==> config.mk <==
export PLATFORM = ihp-sg13g2
export DESIGN_NAME = vend_credit_fsm_flat
export DESIGN_NICKNAME = d
export VERILOG_FILES = /design/src/rtl/vend_credit_fsm_if.sv /design/src/rtl/vend_credit_fsm.sv /design/src/flat_wrapper.sv
export SDC_FILE = /design/constraint.sdc
export NUM_CORES = 1
export LEC_CHECK = 0
export BUFFER_PORTS_ARGS = -buffer_cell sg13g2_buf_2
export CAP_MARGIN = 20
export CORE_AREA = 20 20 83 86
export DETAILED_ROUTE_END_ITERATION = 10
export DIE_AREA = 0 0 103 106
export HOLD_SLACK_MARGIN = 0.15
export PLACE_DENSITY = 0.76
export SYNTH_ARGS = -nofsm -noshare
export SYNTH_HDL_FRONTEND = slang
export SYNTH_SLANG_ARGS = --single-unit
==> constraint.sdc <==
create_clock -name clk -period 1 [get_ports clk]
set_input_delay 0.2 -clock clk [delete_from_list [all_inputs] [get_ports clk]]
set_output_delay 0.2 -clock clk [all_outputs]
set_load 0.01 [all_outputs]
==> src/rtl/vend_credit_fsm_if.sv <==
// Customer-facing signal bundle of the vending credit controller.
// master drives coins and cancel; slave is the controller.
interface vend_credit_fsm_if #(
  parameter int CREDIT_W = 4,
  parameter int LEVEL_W  = 2
);
  logic                coin_valid;
  logic [CREDIT_W-1:0] coin_value;
  logic                cancel;
  logic [CREDIT_W-1:0] credit;
  logic [LEVEL_W-1:0]  level;
  logic                dispense;
  logic                change_valid;
  logic [CREDIT_W-1:0] change;
  logic                coin_reject;
  logic                busy;

  modport master (
    output coin_valid, coin_value, cancel,
    input  credit, level, dispense, change_valid, change, coin_reject, busy
  );

  modport slave (
    input  coin_valid, coin_value, cancel,
    output credit, level, dispense, change_valid, change, coin_reject, busy
  );
endinterface

==> src/rtl/vend_credit_fsm.sv <==
// Coin-credit vending controller: accumulates saturating credit, dispenses at PRICE,
// returns change or refunds on cancel, and rejects coins that cannot be taken.
module vend_credit_fsm #(
  parameter int CREDIT_W        = 4,
  parameter int LEVEL_W         = 2,
  parameter int PRICE           = 7,
  parameter int DISPENSE_CYCLES = 2,
  parameter int SAT_MODE        = 0
) (
  input  logic              clk,
  input  logic              reset,
  vend_credit_fsm_if.slave  bus
);

  typedef enum logic [1:0] {
    IDLE    = 2'd0,
    COLLECT = 2'd1,
    VEND    = 2'd2,
    REFUND  = 2'd3
  } state_t;

  localparam int CNT_W = (DISPENSE_CYCLES > 1) ? $clog2(DISPENSE_CYCLES) : 1;

  localparam logic [CREDIT_W-1:0] CREDIT_MAX = {CREDIT_W{1'b1}};
  localparam logic [CREDIT_W-1:0] PRICE_C    = CREDIT_W'(PRICE);
  localparam logic [CNT_W-1:0]    CNT_INIT   = CNT_W'(DISPENSE_CYCLES - 1);
  localparam logic [CNT_W-1:0]    CNT_ONE    = CNT_W'(1);
  localparam logic [LEVEL_W-1:0]  LEVEL_OVER = (SAT_MODE != 0) ? {LEVEL_W{1'b1}} : {LEVEL_W{1'b0}};

  state_t              state_q, state_d;
  logic [CREDIT_W-1:0] credit_q, credit_d;
  logic [CNT_W-1:0]    cnt_q, cnt_d;
  logic                dispense_q, dispense_d;
  logic                change_valid_q, change_valid_d;
  logic [CREDIT_W-1:0] change_q, change_d;
  logic                coin_reject_q, coin_reject_d;
  logic                busy_q, busy_d;

  logic                coin_seen;
  logic [CREDIT_W:0]   sum_wide;
  logic [CREDIT_W-1:0] sum_sat;
  logic [LEVEL_W-1:0]  level_s;

  // Next-state, credit and strobe computation.
  always_comb begin
    state_d        = state_q;
    credit_d       = credit_q;
    cnt_d          = cnt_q;
    dispense_d     = 1'b0;
    change_valid_d = 1'b0;
    change_d       = {CREDIT_W{1'b0}};
    coin_reject_d  = 1'b0;

    coin_seen = bus.coin_valid && (bus.coin_value != {CREDIT_W{1'b0}});
    sum_wide  = {1'b0, credit_q} + {1'b0, bus.coin_value};
    if (sum_wide[CREDIT_W]) begin
      sum_sat = CREDIT_MAX;
    end else begin
      sum_sat = sum_wide[CREDIT_W-1:0];
    end

    case (state_q)
      IDLE, COLLECT: begin
        if (bus.cancel && (state_q == COLLECT)) begin
          state_d        = REFUND;
          change_valid_d = 1'b1;
          change_d       = credit_q;
          coin_reject_d  = coin_seen;
        end else if (coin_seen && bus.cancel) begin
          // A coin offered together with cancel is never kept.
          coin_reject_d = 1'b1;
        end else if (coin_seen) begin
          credit_d = sum_sat;
          if (sum_sat >= PRICE_C) begin
            state_d    = VEND;
            dispense_d = 1'b1;
            cnt_d      = CNT_INIT;
          end else begin
            state_d = COLLECT;
          end
        end else begin
          state_d = state_q;
        end
      end
      VEND: begin
        coin_reject_d = coin_seen;
        if (cnt_q != {CNT_W{1'b0}}) begin
          cnt_d      = cnt_q - CNT_ONE;
          dispense_d = 1'b1;
        end else begin
          state_d  = IDLE;
          credit_d = {CREDIT_W{1'b0}};
          if (credit_q > PRICE_C) begin
            change_valid_d = 1'b1;
            change_d       = credit_q - PRICE_C;
          end else begin
            change_valid_d = 1'b0;
          end
        end
      end
      REFUND: begin
        coin_reject_d = coin_seen;
        credit_d      = {CREDIT_W{1'b0}};
        state_d       = IDLE;
      end
      default: begin
        state_d  = IDLE;
        credit_d = {CREDIT_W{1'b0}};
      end
    endcase

    busy_d = (state_d == VEND) || (state_d == REFUND);
  end

  // State and registered outputs; reset abandons any vend or refund in flight.
  always_ff @(posedge clk) begin
    if (reset) begin
      state_q        <= IDLE;
      credit_q       <= {CREDIT_W{1'b0}};
      cnt_q          <= {CNT_W{1'b0}};
      dispense_q     <= 1'b0;
      change_valid_q <= 1'b0;
      change_q       <= {CREDIT_W{1'b0}};
      coin_reject_q  <= 1'b0;
      busy_q         <= 1'b0;
    end else begin
      state_q        <= state_d;
      credit_q       <= credit_d;
      cnt_q          <= cnt_d;
      dispense_q     <= dispense_d;
      change_valid_q <= change_valid_d;
      change_q       <= change_d;
      coin_reject_q  <= coin_reject_d;
      busy_q         <= busy_d;
    end
  end

  // Display level: low credit bits when they fit, otherwise the out-of-range code.
  always_comb begin
    if (credit_q[CREDIT_W-1:LEVEL_W] == {(CREDIT_W-LEVEL_W){1'b0}}) begin
      level_s = credit_q[LEVEL_W-1:0];
    end else begin
      level_s = LEVEL_OVER;
    end
  end

  assign bus.credit       = credit_q;
  assign bus.level        = level_s;
  assign bus.dispense     = dispense_q;
  assign bus.change_valid = change_valid_q;
  assign bus.change       = change_q;
  assign bus.coin_reject  = coin_reject_q;
  assign bus.busy         = busy_q;

endmodule
==> src/flat_wrapper.sv <==
// flat-port wrapper written by rule: the top's interface ports become plain ports
module vend_credit_fsm_flat 
#(
  parameter int CREDIT_W        = 4,
  parameter int LEVEL_W         = 2,
  parameter int PRICE           = 7,
  parameter int DISPENSE_CYCLES = 2,
  parameter int SAT_MODE        = 0
)
  (clk, reset, bus_coin_valid, bus_coin_value, bus_cancel, bus_credit, bus_level, bus_dispense, bus_change_valid, bus_change, bus_coin_reject, bus_busy);
  vend_credit_fsm_if #(.CREDIT_W(CREDIT_W), .LEVEL_W(LEVEL_W)) bus_i ();
  input  logic clk;
  input  logic reset;
  input wire logic [$bits(bus_i.coin_valid)-1:0] bus_coin_valid;
  input wire logic [$bits(bus_i.coin_value)-1:0] bus_coin_value;
  input wire logic [$bits(bus_i.cancel)-1:0] bus_cancel;
  output wire logic [$bits(bus_i.credit)-1:0] bus_credit;
  output wire logic [$bits(bus_i.level)-1:0] bus_level;
  output wire logic [$bits(bus_i.dispense)-1:0] bus_dispense;
  output wire logic [$bits(bus_i.change_valid)-1:0] bus_change_valid;
  output wire logic [$bits(bus_i.change)-1:0] bus_change;
  output wire logic [$bits(bus_i.coin_reject)-1:0] bus_coin_reject;
  output wire logic [$bits(bus_i.busy)-1:0] bus_busy;
  assign bus_i.coin_valid = bus_coin_valid;
  assign bus_i.coin_value = bus_coin_value;
  assign bus_i.cancel = bus_cancel;
  assign bus_credit = bus_i.credit;
  assign bus_level = bus_i.level;
  assign bus_dispense = bus_i.dispense;
  assign bus_change_valid = bus_i.change_valid;
  assign bus_change = bus_i.change;
  assign bus_coin_reject = bus_i.coin_reject;
  assign bus_busy = bus_i.busy;
  vend_credit_fsm #(.CREDIT_W(CREDIT_W), .LEVEL_W(LEVEL_W), .PRICE(PRICE), .DISPENSE_CYCLES(DISPENSE_CYCLES), .SAT_MODE(SAT_MODE)) u_core (.clk(clk), .reset(reset), .bus(bus_i));
endmodule
==> results of run 1 <==
[cell type report]
| cell class | instances | area (µm²) | share of cell area, % |
|---|---|---|---|
| repair buffers | 43 | 392 | 19.6 |
| multi-input cells | 75 | 762 | 38.1 |
| inverters | 4 | 21.8 | 1.09 |
| flip-flops and latches | 14 | 693 | 34.7 |
| tie cells | 14 | 102 | 5.09 |
| clock buffers | 3 | 27.2 | 1.36 |
[repair_timing]
| action | in CTS | in global routing |
|---|---|---|
| pin swaps | 1 | 5 |
| endpoints found under the setup margin | 6 | 12 |
| gates resized for setup | 4 | 4 |
| endpoints found under the hold margin | 0 | 0 |
| setup buffers | 2 | 1 |
[power by group through the flow]
| stage | registers, W | logic (W) | clock network (W) |
|---|---|---|---|
| after global placement | 0.000808 | 0.000163 | 0 |
| after global routing | 0.000795 | 0.000200 | 0.000185 |
| after detailed placement | 0.000810 | 0.000167 | 0 |
| final | 0.000795 | 0.000179 | 0.000160 |
| after CTS | 0.000795 | 0.000170 | 0.000167 |
| after floorplan | 0.000808 | 0.000113 | 0 |
[flip-flops by register name, indices dropped and copies added, names as in the netlist]
register and cells:
u_core.bus.change 4, u_core.bus.credit 4, u_core.state_q 1, u_core.cnt_q 1, u_core.bus.change_valid 1, u_core.bus.coin_reject 1
u_core.bus.dispense 1, u_core.bus.busy 1
[worst max path at each step]
stage / start / endpoint / slack [ns] / depth (start not counted)
floorplan: u_core.bus.credit[1]$_SDFFE_PP0P_ / u_core.state_q[0]$_SDFF_PP0_ / 0.03 / 6
global placement: bus_coin_value[1] / u_core.state_q[0]$_SDFF_PP0_ / -0.004 / 6
detailed placement: bus_coin_value[0] / u_core.cnt_q$_SDFFE_PP0P_ / -0.04 / 6
CTS: u_core.bus.credit[2]$_SDFFE_PP0P_ / bus_level[1] / 0.006 / 4
global route: u_core.bus.busy$_SDFF_PP0_ / u_core.bus.change[2]$_SDFF_PP0_ / -0.07 / 6
finish: u_core.bus.busy$_SDFF_PP0_ / u_core.bus.change[2]$_SDFF_PP0_ / 0.02 / 6
[metal layers]
layer / vias up / global-route usage (%)
Metal1: 448 / -
Metal2: 346 / 11.7
Metal3: 11 / 5.56
Metal4: 0 / 0
Metal5: - / 0
[cell families after synthesis]
kind of cell              after synthesis
buffers and inverters                   9
AOI/OAI and AO/OA                      21
and+or+nand+nor                        47
xor gates and xnor gates                4
muxes                                   3
other                                   1
DFF                                    14
[stage by stage]
stage                     hold WS (ns)  total power (W)  worst slack (ns)  area [µm²]
final                            0.199          0.00113            0.0189        2000
after global routing             0.187          0.00118           -0.0737        2000
after CTS                        0.193          0.00113           0.00616        1960
after detailed placement         0.309         0.000977           -0.0437        1900
after global placement           0.307         0.000970          -0.00361        1900
after floorplan                  0.282         0.000921            0.0292        1660
[cells in the final DEF (no fill, tap or decap)]
cell type and instances:
nor2b_1 4, nor3_2 2, a221oi_1 1, a22oi_1 3
nand4_1 1, a21o_1 2, buf_8 1, nor2_2 1
nor4_1 1, o21ai_1 7, buf_1 16, buf_4 3
a21oi_1 8, xnor2_1 4, and2_1 2, nand2_2 1
buf_2 26, nand3b_1 2, mux2_1 3, nor2_1 11
or3_2 1, nand3_1 5, nor3_1 3, nand2_1 7
or4_2 1, or3_1 1, tiehi 14, nand2b_1 3
dfrbpq_2 4, inv_1 4, or2_2 1, dfrbpq_1 10
[worst max-delay path, cell delays in order (launching register included)]
cell	delay, ns
dfrbpq_1	0.23
nor2b_1	0.14
nand3_1	0.10
buf_4	0.10
nor2_1	0.12
nand2b_1	0.10
a21oi_1	0.07
==> flow_metrics.env, run 1 <==
export IMPL_ys_flop_type="dfrbpq_1"
export IMPL_synth_cells=99
export IMPL_synth_yosys_seq_area_share_pct=43.9
export IMPL_final_core_util_pct=52.9
export IMPL_setup_violations=0
export IMPL_clk_pin_slew_worst_paths_ns=0.07
export IMPL_taps=0
export IMPL_hold_depth=2
export IMPL_hold_path_startpoint="reset"
export IMPL_synth_compound_area_share_pct=13.3
export IMPL_place_inst=147
export IMPL_reg2reg_from="u_core.bus.busy$_SDFF_PP0_"
export IMPL_cts_buffer_depth=2
export IMPL_root_buffer="buf_2"
export IMPL_min_path_type="in -> reg"
export IMPL_start_util_pct=41.4
export IMPL_cap_violations=0
export IMPL_avgSynthCellArea_um2=15.8
export IMPL_track_usage_pct=4.08
export IMPL_setup_tns_ns=0
export IMPL_dr_wl_metal4_um=48
export IMPL_yosysTopAreaCell="dfrbpq_1"
export IMPL_required_ns=1.05
export IMPL_fillCellCount=243
export IMPL_drt_iter0_drc=107
export IMPL_yosysMostFrequentCell="dfrbpq_1"
export IMPL_arrival_ns=1.03
export IMPL_core_um2=3770
export IMPL_cts_tree="built"
export IMPL_core_rowCount=16
export IMPL_numCtsBuffers=3
export IMPL_period_share_pct=98.1
export IMPL_dp_hpwl_um=2470
export IMPL_grt_antenna_before_repair=0
export IMPL_synthXorXnorAreaFrac_pct=3.71
export IMPL_drv_slew=0
export IMPL_yosys_mux_area_fraction_pct=3.48
export IMPL_drc_errors=0
export IMPL_cts_sink_count=14
export IMPL_place_congestion=0.492
export IMPL_synth_top_cells_by_area="dfrbpq_1, nor2_1, a21oi_1, buf_8, o21ai_1"
export IMPL_fp_dieW_um=103
export IMPL_holdBufCountCts=0
export IMPL_power_density_nw_per_um2=568
export IMPL_status="completed"
export IMPL_critPathKind="reg -> reg"
export IMPL_wl_metal3_um=1180
export IMPL_skew_ns=0.000846
export IMPL_yosys_area_share_simple_pct=27.7
export IMPL_first_pass_iters=4
export IMPL_reg2reg_depth=6
export IMPL_fin_crit_ns=0.981
export IMPL_clk_latency_ns=0.17
export IMPL_synthTopCellsByCount="dfrbpq_1, nor2_1, a21oi_1, nand2_1, o21ai_1"
export IMPL_num_io_pins=22
export IMPL_final_nets=163
export IMPL_max_slew_margin_pct=91.1
export IMPL_fin_cells=153
export IMPL_rsz0062_at_grt="true"
export IMPL_critical_path_startpoint_type="register"
export IMPL_internal_power_w=0.000928
export IMPL_fp_dieH_um=106
export IMPL_area_growth_syn_to_layout_pct=27.7
export IMPL_p_leak_nw=114
export IMPL_wl_per_cell_um=20.2
export IMPL_netSwitchingPower_w=0.000206
export IMPL_r2r_end="u_core.bus.change[2]$_SDFF_PP0_"
export IMPL_grt_max_degree=9
export IMPL_vias_per_cell=5.26
export IMPL_synth_warnings=1
export IMPL_grt_first_pass_wirelength_um=4870
export IMPL_ctsHtreeMaxLevel=1
export IMPL_numPortBuffers=21
export IMPL_synth_seq_cells=14
export IMPL_wirelength_metal2_um=1860
export IMPL_crit_path_max_fanout=5
export IMPL_vias=805
export IMPL_grt_pass1_vias=788
export IMPL_pwr_share_comb_pct=15.8
export IMPL_synth_comb_area_leader="simple AND/OR/NAND/NOR gates"
export IMPL_diodes=0
export IMPL_dieArea_um2=10900
export IMPL_synth_cell_types=28
export IMPL_fanout_violations=0
export IMPL_ir_worst_vdd_mv=2.44
export IMPL_yosysTopAreaCellShare_pct=43.9
export IMPL_pwr_share_clk_pct=14.1
export IMPL_hold_violations=0
export IMPL_wl_um=3090
export IMPL_switching_share_pct=18.2
export IMPL_overflow=0
export IMPL_worst_pin_slew_ns=0.223
export IMPL_highest_layer="Metal4"
export IMPL_p_seq_share_pct=70.2
export IMPL_end_kind="register"
export IMPL_drive_gt1_share_pct=26.8
export IMPL_rrSetupSlack_ns=0.02
export IMPL_hold_path_endpoint="u_core.bus.credit[2]$_SDFFE_PP0P_"
export IMPL_antenna_left=0
export IMPL_syn_area_um2=1560
export IMPL_timing_fmax_mhz=1020
(Power assumes the default switching activity.)
==> run 2: changes to the inputs <==
--- a/config.mk
+++ b/config.mk
@@ -6,12 +6,11 @@
 export NUM_CORES = 1
 export LEC_CHECK = 0
 export BUFFER_PORTS_ARGS = -buffer_cell sg13g2_buf_2
-export CAP_MARGIN = 20
 export CORE_AREA = 20 20 83 86
 export DETAILED_ROUTE_END_ITERATION = 10
 export DIE_AREA = 0 0 103 106
 export HOLD_SLACK_MARGIN = 0.15
-export PLACE_DENSITY = 0.76
+export PLACE_DENSITY = 0.73
 export SYNTH_ARGS = -nofsm -noshare
 export SYNTH_HDL_FRONTEND = slang
 export SYNTH_SLANG_ARGS = --single-unit
==> constraint.sdc (replaced) <==
create_clock -name clk -period 1.15 [get_ports clk]
set_input_delay 0.23 -clock clk [delete_from_list [all_inputs] [get_ports clk]]
set_output_delay 0.23 -clock clk [all_outputs]
set_load 0.01 [all_outputs]
==> flow_metrics.env, run 2 (synthesized netlist as in run 1, its figures left out) <==
export IMPL_crit_end="bus_level[1]"
export IMPL_antenna_left=0
export IMPL_fillCellCount=230
export IMPL_fp_dieH_um=106
export IMPL_fp_dieW_um=103
export IMPL_dp_hpwl_um=2420
export IMPL_critical_path_startpoint_type="register"
export IMPL_place_congestion=0.511
export IMPL_final_common_cell="buf_2"
export IMPL_cap_violations=0
export IMPL_hold_violations=0
export IMPL_rrSetupSlack_ns=0.12
export IMPL_power_density_nw_per_um2=523
export IMPL_first_pass_iters=4
export IMPL_crit_start="u_core.bus.credit[2]$_SDFFE_PP0P_"
export IMPL_critPathKind="reg -> out"
export IMPL_crit_family="flip-flops"
export IMPL_core_rowCount=16
export IMPL_drt_iter0_drc=60
export IMPL_track_usage_pct=3.99
export IMPL_mostFrequentLayoutCells="buf_2, tiehi, dfrbpq_1"
export IMPL_timing_fmax_mhz=956
export IMPL_numCtsBuffers=3
export IMPL_period_share_pct=90.9
export IMPL_fin_cells=141
export IMPL_root_buffer="buf_2"
export IMPL_grt_antenna_before_repair=0
export IMPL_highest_layer="Metal4"
export IMPL_setup_tns_ns=0
export IMPL_taps=0
export IMPL_ctsHtreeMaxLevel=1
export IMPL_grt_first_pass_wirelength_um=4850
export IMPL_critPathBufInv=2
export IMPL_vias_per_cell=5.59
export IMPL_end_kind="output pin"
export IMPL_vias=788
export IMPL_wl_per_cell_um=21.3
export IMPL_clk_latency_ns=0.17
export IMPL_numPortBuffers=21
export IMPL_skew_ns=0.00185
export IMPL_reg2reg_depth=5
export IMPL_wirelength_metal2_um=1630
export IMPL_core_um2=3770
export IMPL_min_path_type="in -> reg"
export IMPL_worst_pin_slew_ns=0.235
export IMPL_arrival_ns=0.82
export IMPL_cp_depth=4
export IMPL_cts_sink_count=14
export IMPL_ir_worst_vdd_mv=3.22
export IMPL_clk_pin_slew_worst_paths_ns=0.08
export IMPL_cts_tree="built"
export IMPL_grt_pass1_vias=801
export IMPL_r2r_end="u_core.cnt_q$_SDFFE_PP0P_"
export IMPL_slowest_stage="dfrbpq_2"
export IMPL_grt_max_degree=9
export IMPL_start_util_pct=41.4
export IMPL_required_ns=0.92
export IMPL_final_core_util_pct=49.2
export IMPL_place_inst=135
export IMPL_drv_slew=0
export IMPL_reg2reg_from="u_core.bus.credit[1]$_SDFFE_PP0P_"
export IMPL_cts_buffer_depth=2
export IMPL_num_io_pins=22
export IMPL_drive_gt1_share_pct=21.3
export IMPL_setup_violations=0
export IMPL_slowest_delay_ns=0.23
export IMPL_wl_metal3_um=1170
export IMPL_fin_area_um2=1860
export IMPL_rsz0062_at_grt="false"
export IMPL_path_cells="buf_1 -> nor2_1 -> and2_1 -> buf_2"
export IMPL_p_leak_nw=127
export IMPL_drc_errors=0
export IMPL_area_growth_syn_to_layout_pct=18.7
export IMPL_fin_crit_ns=1.05
export IMPL_crit_path_max_fanout=6
export IMPL_dr_wl_metal4_um=199
export IMPL_final_nets=151
export IMPL_diodes=0
export IMPL_wl_um=3000
export IMPL_overflow=0
export IMPL_placed_cell_area_um2=1810
export IMPL_max_slew_margin_pct=90.6
export IMPL_dieArea_um2=10900
export IMPL_fanout_violations=0
export IMPL_status="completed"
==> run 2: cell count changes in the layout (fill, tap and decap cells not counted), moves of 2 or more <==
cell	delta
buf_4	-3
buf_1	-6
dfrbpq_1	+3
dfrbpq_2	-3
buf_2	-2
==> run 2: what timing repair did <==
item	4_1_cts	5_1_grt
setup buffers	0	3
hold endpoints to repair	0	0
setup endpoints to repair	0	3
resized for setup	0	1
hold buffers	0	0
==> run 2: area by class of cell <==
class	instances	area (µm²)	area share, %
Tie cell	14	102	5.47
Sequential cell	14	688	37.0
Inverter	4	21.8	1.17
Timing Repair Buffer	31	263	14.2
Clock buffer	3	27.2	1.47
Multi-Input combinational cell	75	755	40.7
==> run 2: how the worst min path moves through the flow <==
stage	from	to	slack (ns)	depth (start not counted)
2_1_floorplan	u_core.cnt_q$_SDFFE_PP0P_	u_core.bus.dispense$_SDFF_PP0_	0.28	2
3_3_place_gp	u_core.cnt_q$_SDFFE_PP0P_	u_core.bus.dispense$_SDFF_PP0_	0.30	2
3_5_place_dp	u_core.cnt_q$_SDFFE_PP0P_	u_core.bus.dispense$_SDFF_PP0_	0.32	2
4_1_cts	reset	u_core.bus.busy$_SDFF_PP0_	0.20	2
5_1_grt	reset	u_core.bus.busy$_SDFF_PP0_	0.20	2
6_report	reset	u_core.bus.busy$_SDFF_PP0_	0.21	2
==> run 2: layer usage <==
metal,vias to the layer above,track usage (%)
Metal1,425,-
Metal2,336,11.1
Metal3,27,5.33
Metal4,0,0.460
Metal5,-,0
==> run 2: power by group <==
part | internal (W) | total (W) | switching (W)
clock network | 0.0000527 | 0.000147 | 0.0000947
registers | 0.000677 | 0.000689 | 0.0000124
logic | 0.0000589 | 0.000134 | 0.0000748
==> run 2: through the flow <==
step / power, W / hold WS [ns] / worst slack, ns
2_1_floorplan: 0.000801 / 0.282 / 0.179
3_3_place_gp: 0.000831 / 0.304 / 0.0663
3_5_place_dp: 0.000836 / 0.321 / 0.0393
4_1_cts: 0.000975 / 0.204 / 0.0735
5_1_grt: 0.00101 / 0.195 / 0.0282
6_report: 0.000970 / 0.215 / 0.104
==> run 3: changes to the inputs <==
==> constraint.sdc (replaced) <==
create_clock -name clk -period 1.1 [get_ports clk]
set_input_delay 0.22 -clock clk [delete_from_list [all_inputs] [get_ports clk]]
set_output_delay 0.22 -clock clk [all_outputs]
set_load 0.01 [all_outputs]
==> flow_metrics.env, run 3 (synthesized netlist as in run 1, its figures left out) <==
export IMPL_numCtsBuffers=3
export IMPL_drc_errors=0
export IMPL_cts_sink_count=14
export IMPL_place_congestion=0.513
export IMPL_clk_latency_ns=0.17
export IMPL_end_kind="register"
export IMPL_skew_ns=0.00234
export IMPL_mostFrequentLayoutCells="buf_2, tiehi, dfrbpq_1"
export IMPL_antenna_left=0
export IMPL_final_nets=152
export IMPL_clk_pin_slew_worst_paths_ns=0.07
export IMPL_min_path_type="in -> reg"
export IMPL_drive_gt1_share_pct=22.5
export IMPL_crit_path_max_fanout=4
export IMPL_taps=0
export IMPL_ctsHtreeMaxLevel=1
export IMPL_num_io_pins=22
export IMPL_start_util_pct=41.4
export IMPL_drv_slew=0
export IMPL_fp_dieH_um=106
export IMPL_placed_cell_area_um2=1810
export IMPL_ir_worst_vdd_mv=2.34
export IMPL_fp_dieW_um=103
export IMPL_hold_violations=0
export IMPL_fanout_violations=0
export IMPL_period_share_pct=92.8
export IMPL_numPortBuffers=21
export IMPL_wl_per_cell_um=20.3
export IMPL_switching_share_pct=18.5
export IMPL_wl_metal3_um=1150
export IMPL_grt_max_degree=9
export IMPL_dp_hpwl_um=2380
export IMPL_p_leak_nw=123
export IMPL_cts_tree="built"
export IMPL_overflow=0
export IMPL_core_rowCount=16
export IMPL_vias=796
export IMPL_grt_pass1_vias=811
export IMPL_root_buffer="buf_2"
export IMPL_netSwitchingPower_w=0.000188
export IMPL_dieArea_um2=10900
export IMPL_grt_antenna_before_repair=0
export IMPL_track_usage_pct=4.05
export IMPL_pwr_share_comb_pct=14.3
export IMPL_worst_pin_slew_ns=0.212
export IMPL_cap_violations=0
export IMPL_fin_area_um2=1870
export IMPL_holdBufCountCts=0
export IMPL_fillCellCount=240
export IMPL_setup_violations=0
export IMPL_arrival_ns=1.08
export IMPL_pwr_share_clk_pct=14.8
export IMPL_first_pass_iters=4
export IMPL_setup_tns_ns=0
export IMPL_core_um2=3770
export IMPL_final_common_cell="buf_2"
export IMPL_diodes=0
export IMPL_wl_um=2880
export IMPL_status="completed"
export IMPL_p_seq_share_pct=70.9
export IMPL_grt_first_pass_wirelength_um=4920
export IMPL_internal_power_w=0.000829
export IMPL_area_growth_syn_to_layout_pct=19.5
export IMPL_max_slew_margin_pct=91.5
export IMPL_dr_wl_metal4_um=105
export IMPL_vias_per_cell=5.61
export IMPL_power_density_nw_per_um2=544
export IMPL_required_ns=1.16
export IMPL_critPathKind="reg -> reg"
export IMPL_cts_buffer_depth=2
export IMPL_drt_iter0_drc=62
export IMPL_timing_fmax_mhz=980
export IMPL_wirelength_metal2_um=1620
export IMPL_fin_crit_ns=1.02
export IMPL_critical_path_startpoint_type="register"
-- run 3: cell types whose count changed in the layout (fill, tap and decap cells not counted), sizes merged --
cell / change
buf: +1
-- run 3: power by group through the flow --
stage          Clock (W)  Combinational (W)  Sequential, W
6_report        0.000150           0.000145       0.000721
5_1_grt         0.000175           0.000163       0.000721
4_1_cts         0.000156           0.000141       0.000719
3_5_place_dp           0           0.000140       0.000735
3_3_place_gp           0           0.000136       0.000733
2_1_floorplan          0           0.000103       0.000734
-- run 3: worst paths after layout --
path / startpoint / end / slack (ns) / cells after the start
worst min register to register: u_core.cnt_q$_SDFFE_PP0P_ / u_core.bus.dispense$_SDFF_PP0_ / 0.34 / 2
worst max-delay path: u_core.bus.credit[1]$_SDFFE_PP0P_ / u_core.bus.credit[2]$_SDFFE_PP0P_ / 0.08 / 6
worst max register to register: u_core.bus.credit[1]$_SDFFE_PP0P_ / u_core.bus.credit[2]$_SDFFE_PP0P_ / 0.08 / 6
worst min-delay path: reset / u_core.state_q[0]$_SDFF_PP0_ / 0.20 / 2
-- run 3: cell type report --
cell class	count	area (µm²)	area share (%)
Timing Repair Buffer	32	270	14.5
Multi-Input combinational cell	75	758	40.6
Clock buffer	3	27.2	1.46
Tie cell	14	102	5.44
Sequential cell	14	689	36.9
Inverter	4	21.8	1.17
-- run 3: per-stage QoR --
stage | hold slack, ns | setup slack, ns | power (W) | util [%] | cells
global route | 0.185 | -0.000441 | 0.00106 | 49.5 | 142
CTS | 0.191 | 0.0445 | 0.00102 | 48.8 | 139
finish | 0.197 | 0.0791 | 0.00102 | 49.5 | 142
global placement | 0.308 | 0.0289 | 0.000870 | 48.0 | 136
detailed placement | 0.321 | -0.00701 | 0.000875 | 48.0 | 136
floorplan | 0.282 | 0.129 | 0.000837 | - | 112
-- run 3: per-layer routing --
metal	part of all wire [%]	track usage, %
Metal4	3.6	0
Metal2	56	11.5
Metal3	40	5.56
Metal5	0	0
-- run 3: repair_timing --
item	CTS	global route
setup buffers	0	3
setup endpoints to repair	0	6
gates resized for setup	0	3
-- run 3: worst max-delay path: stages, from the launching register on --
cell and delay [ns]:
dfrbpq_2 0.23, a22oi_1 0.13, buf_1 0.10, or4_2 0.22, a21o_1 0.13, nand3_1 0.05
a21oi_1 0.05
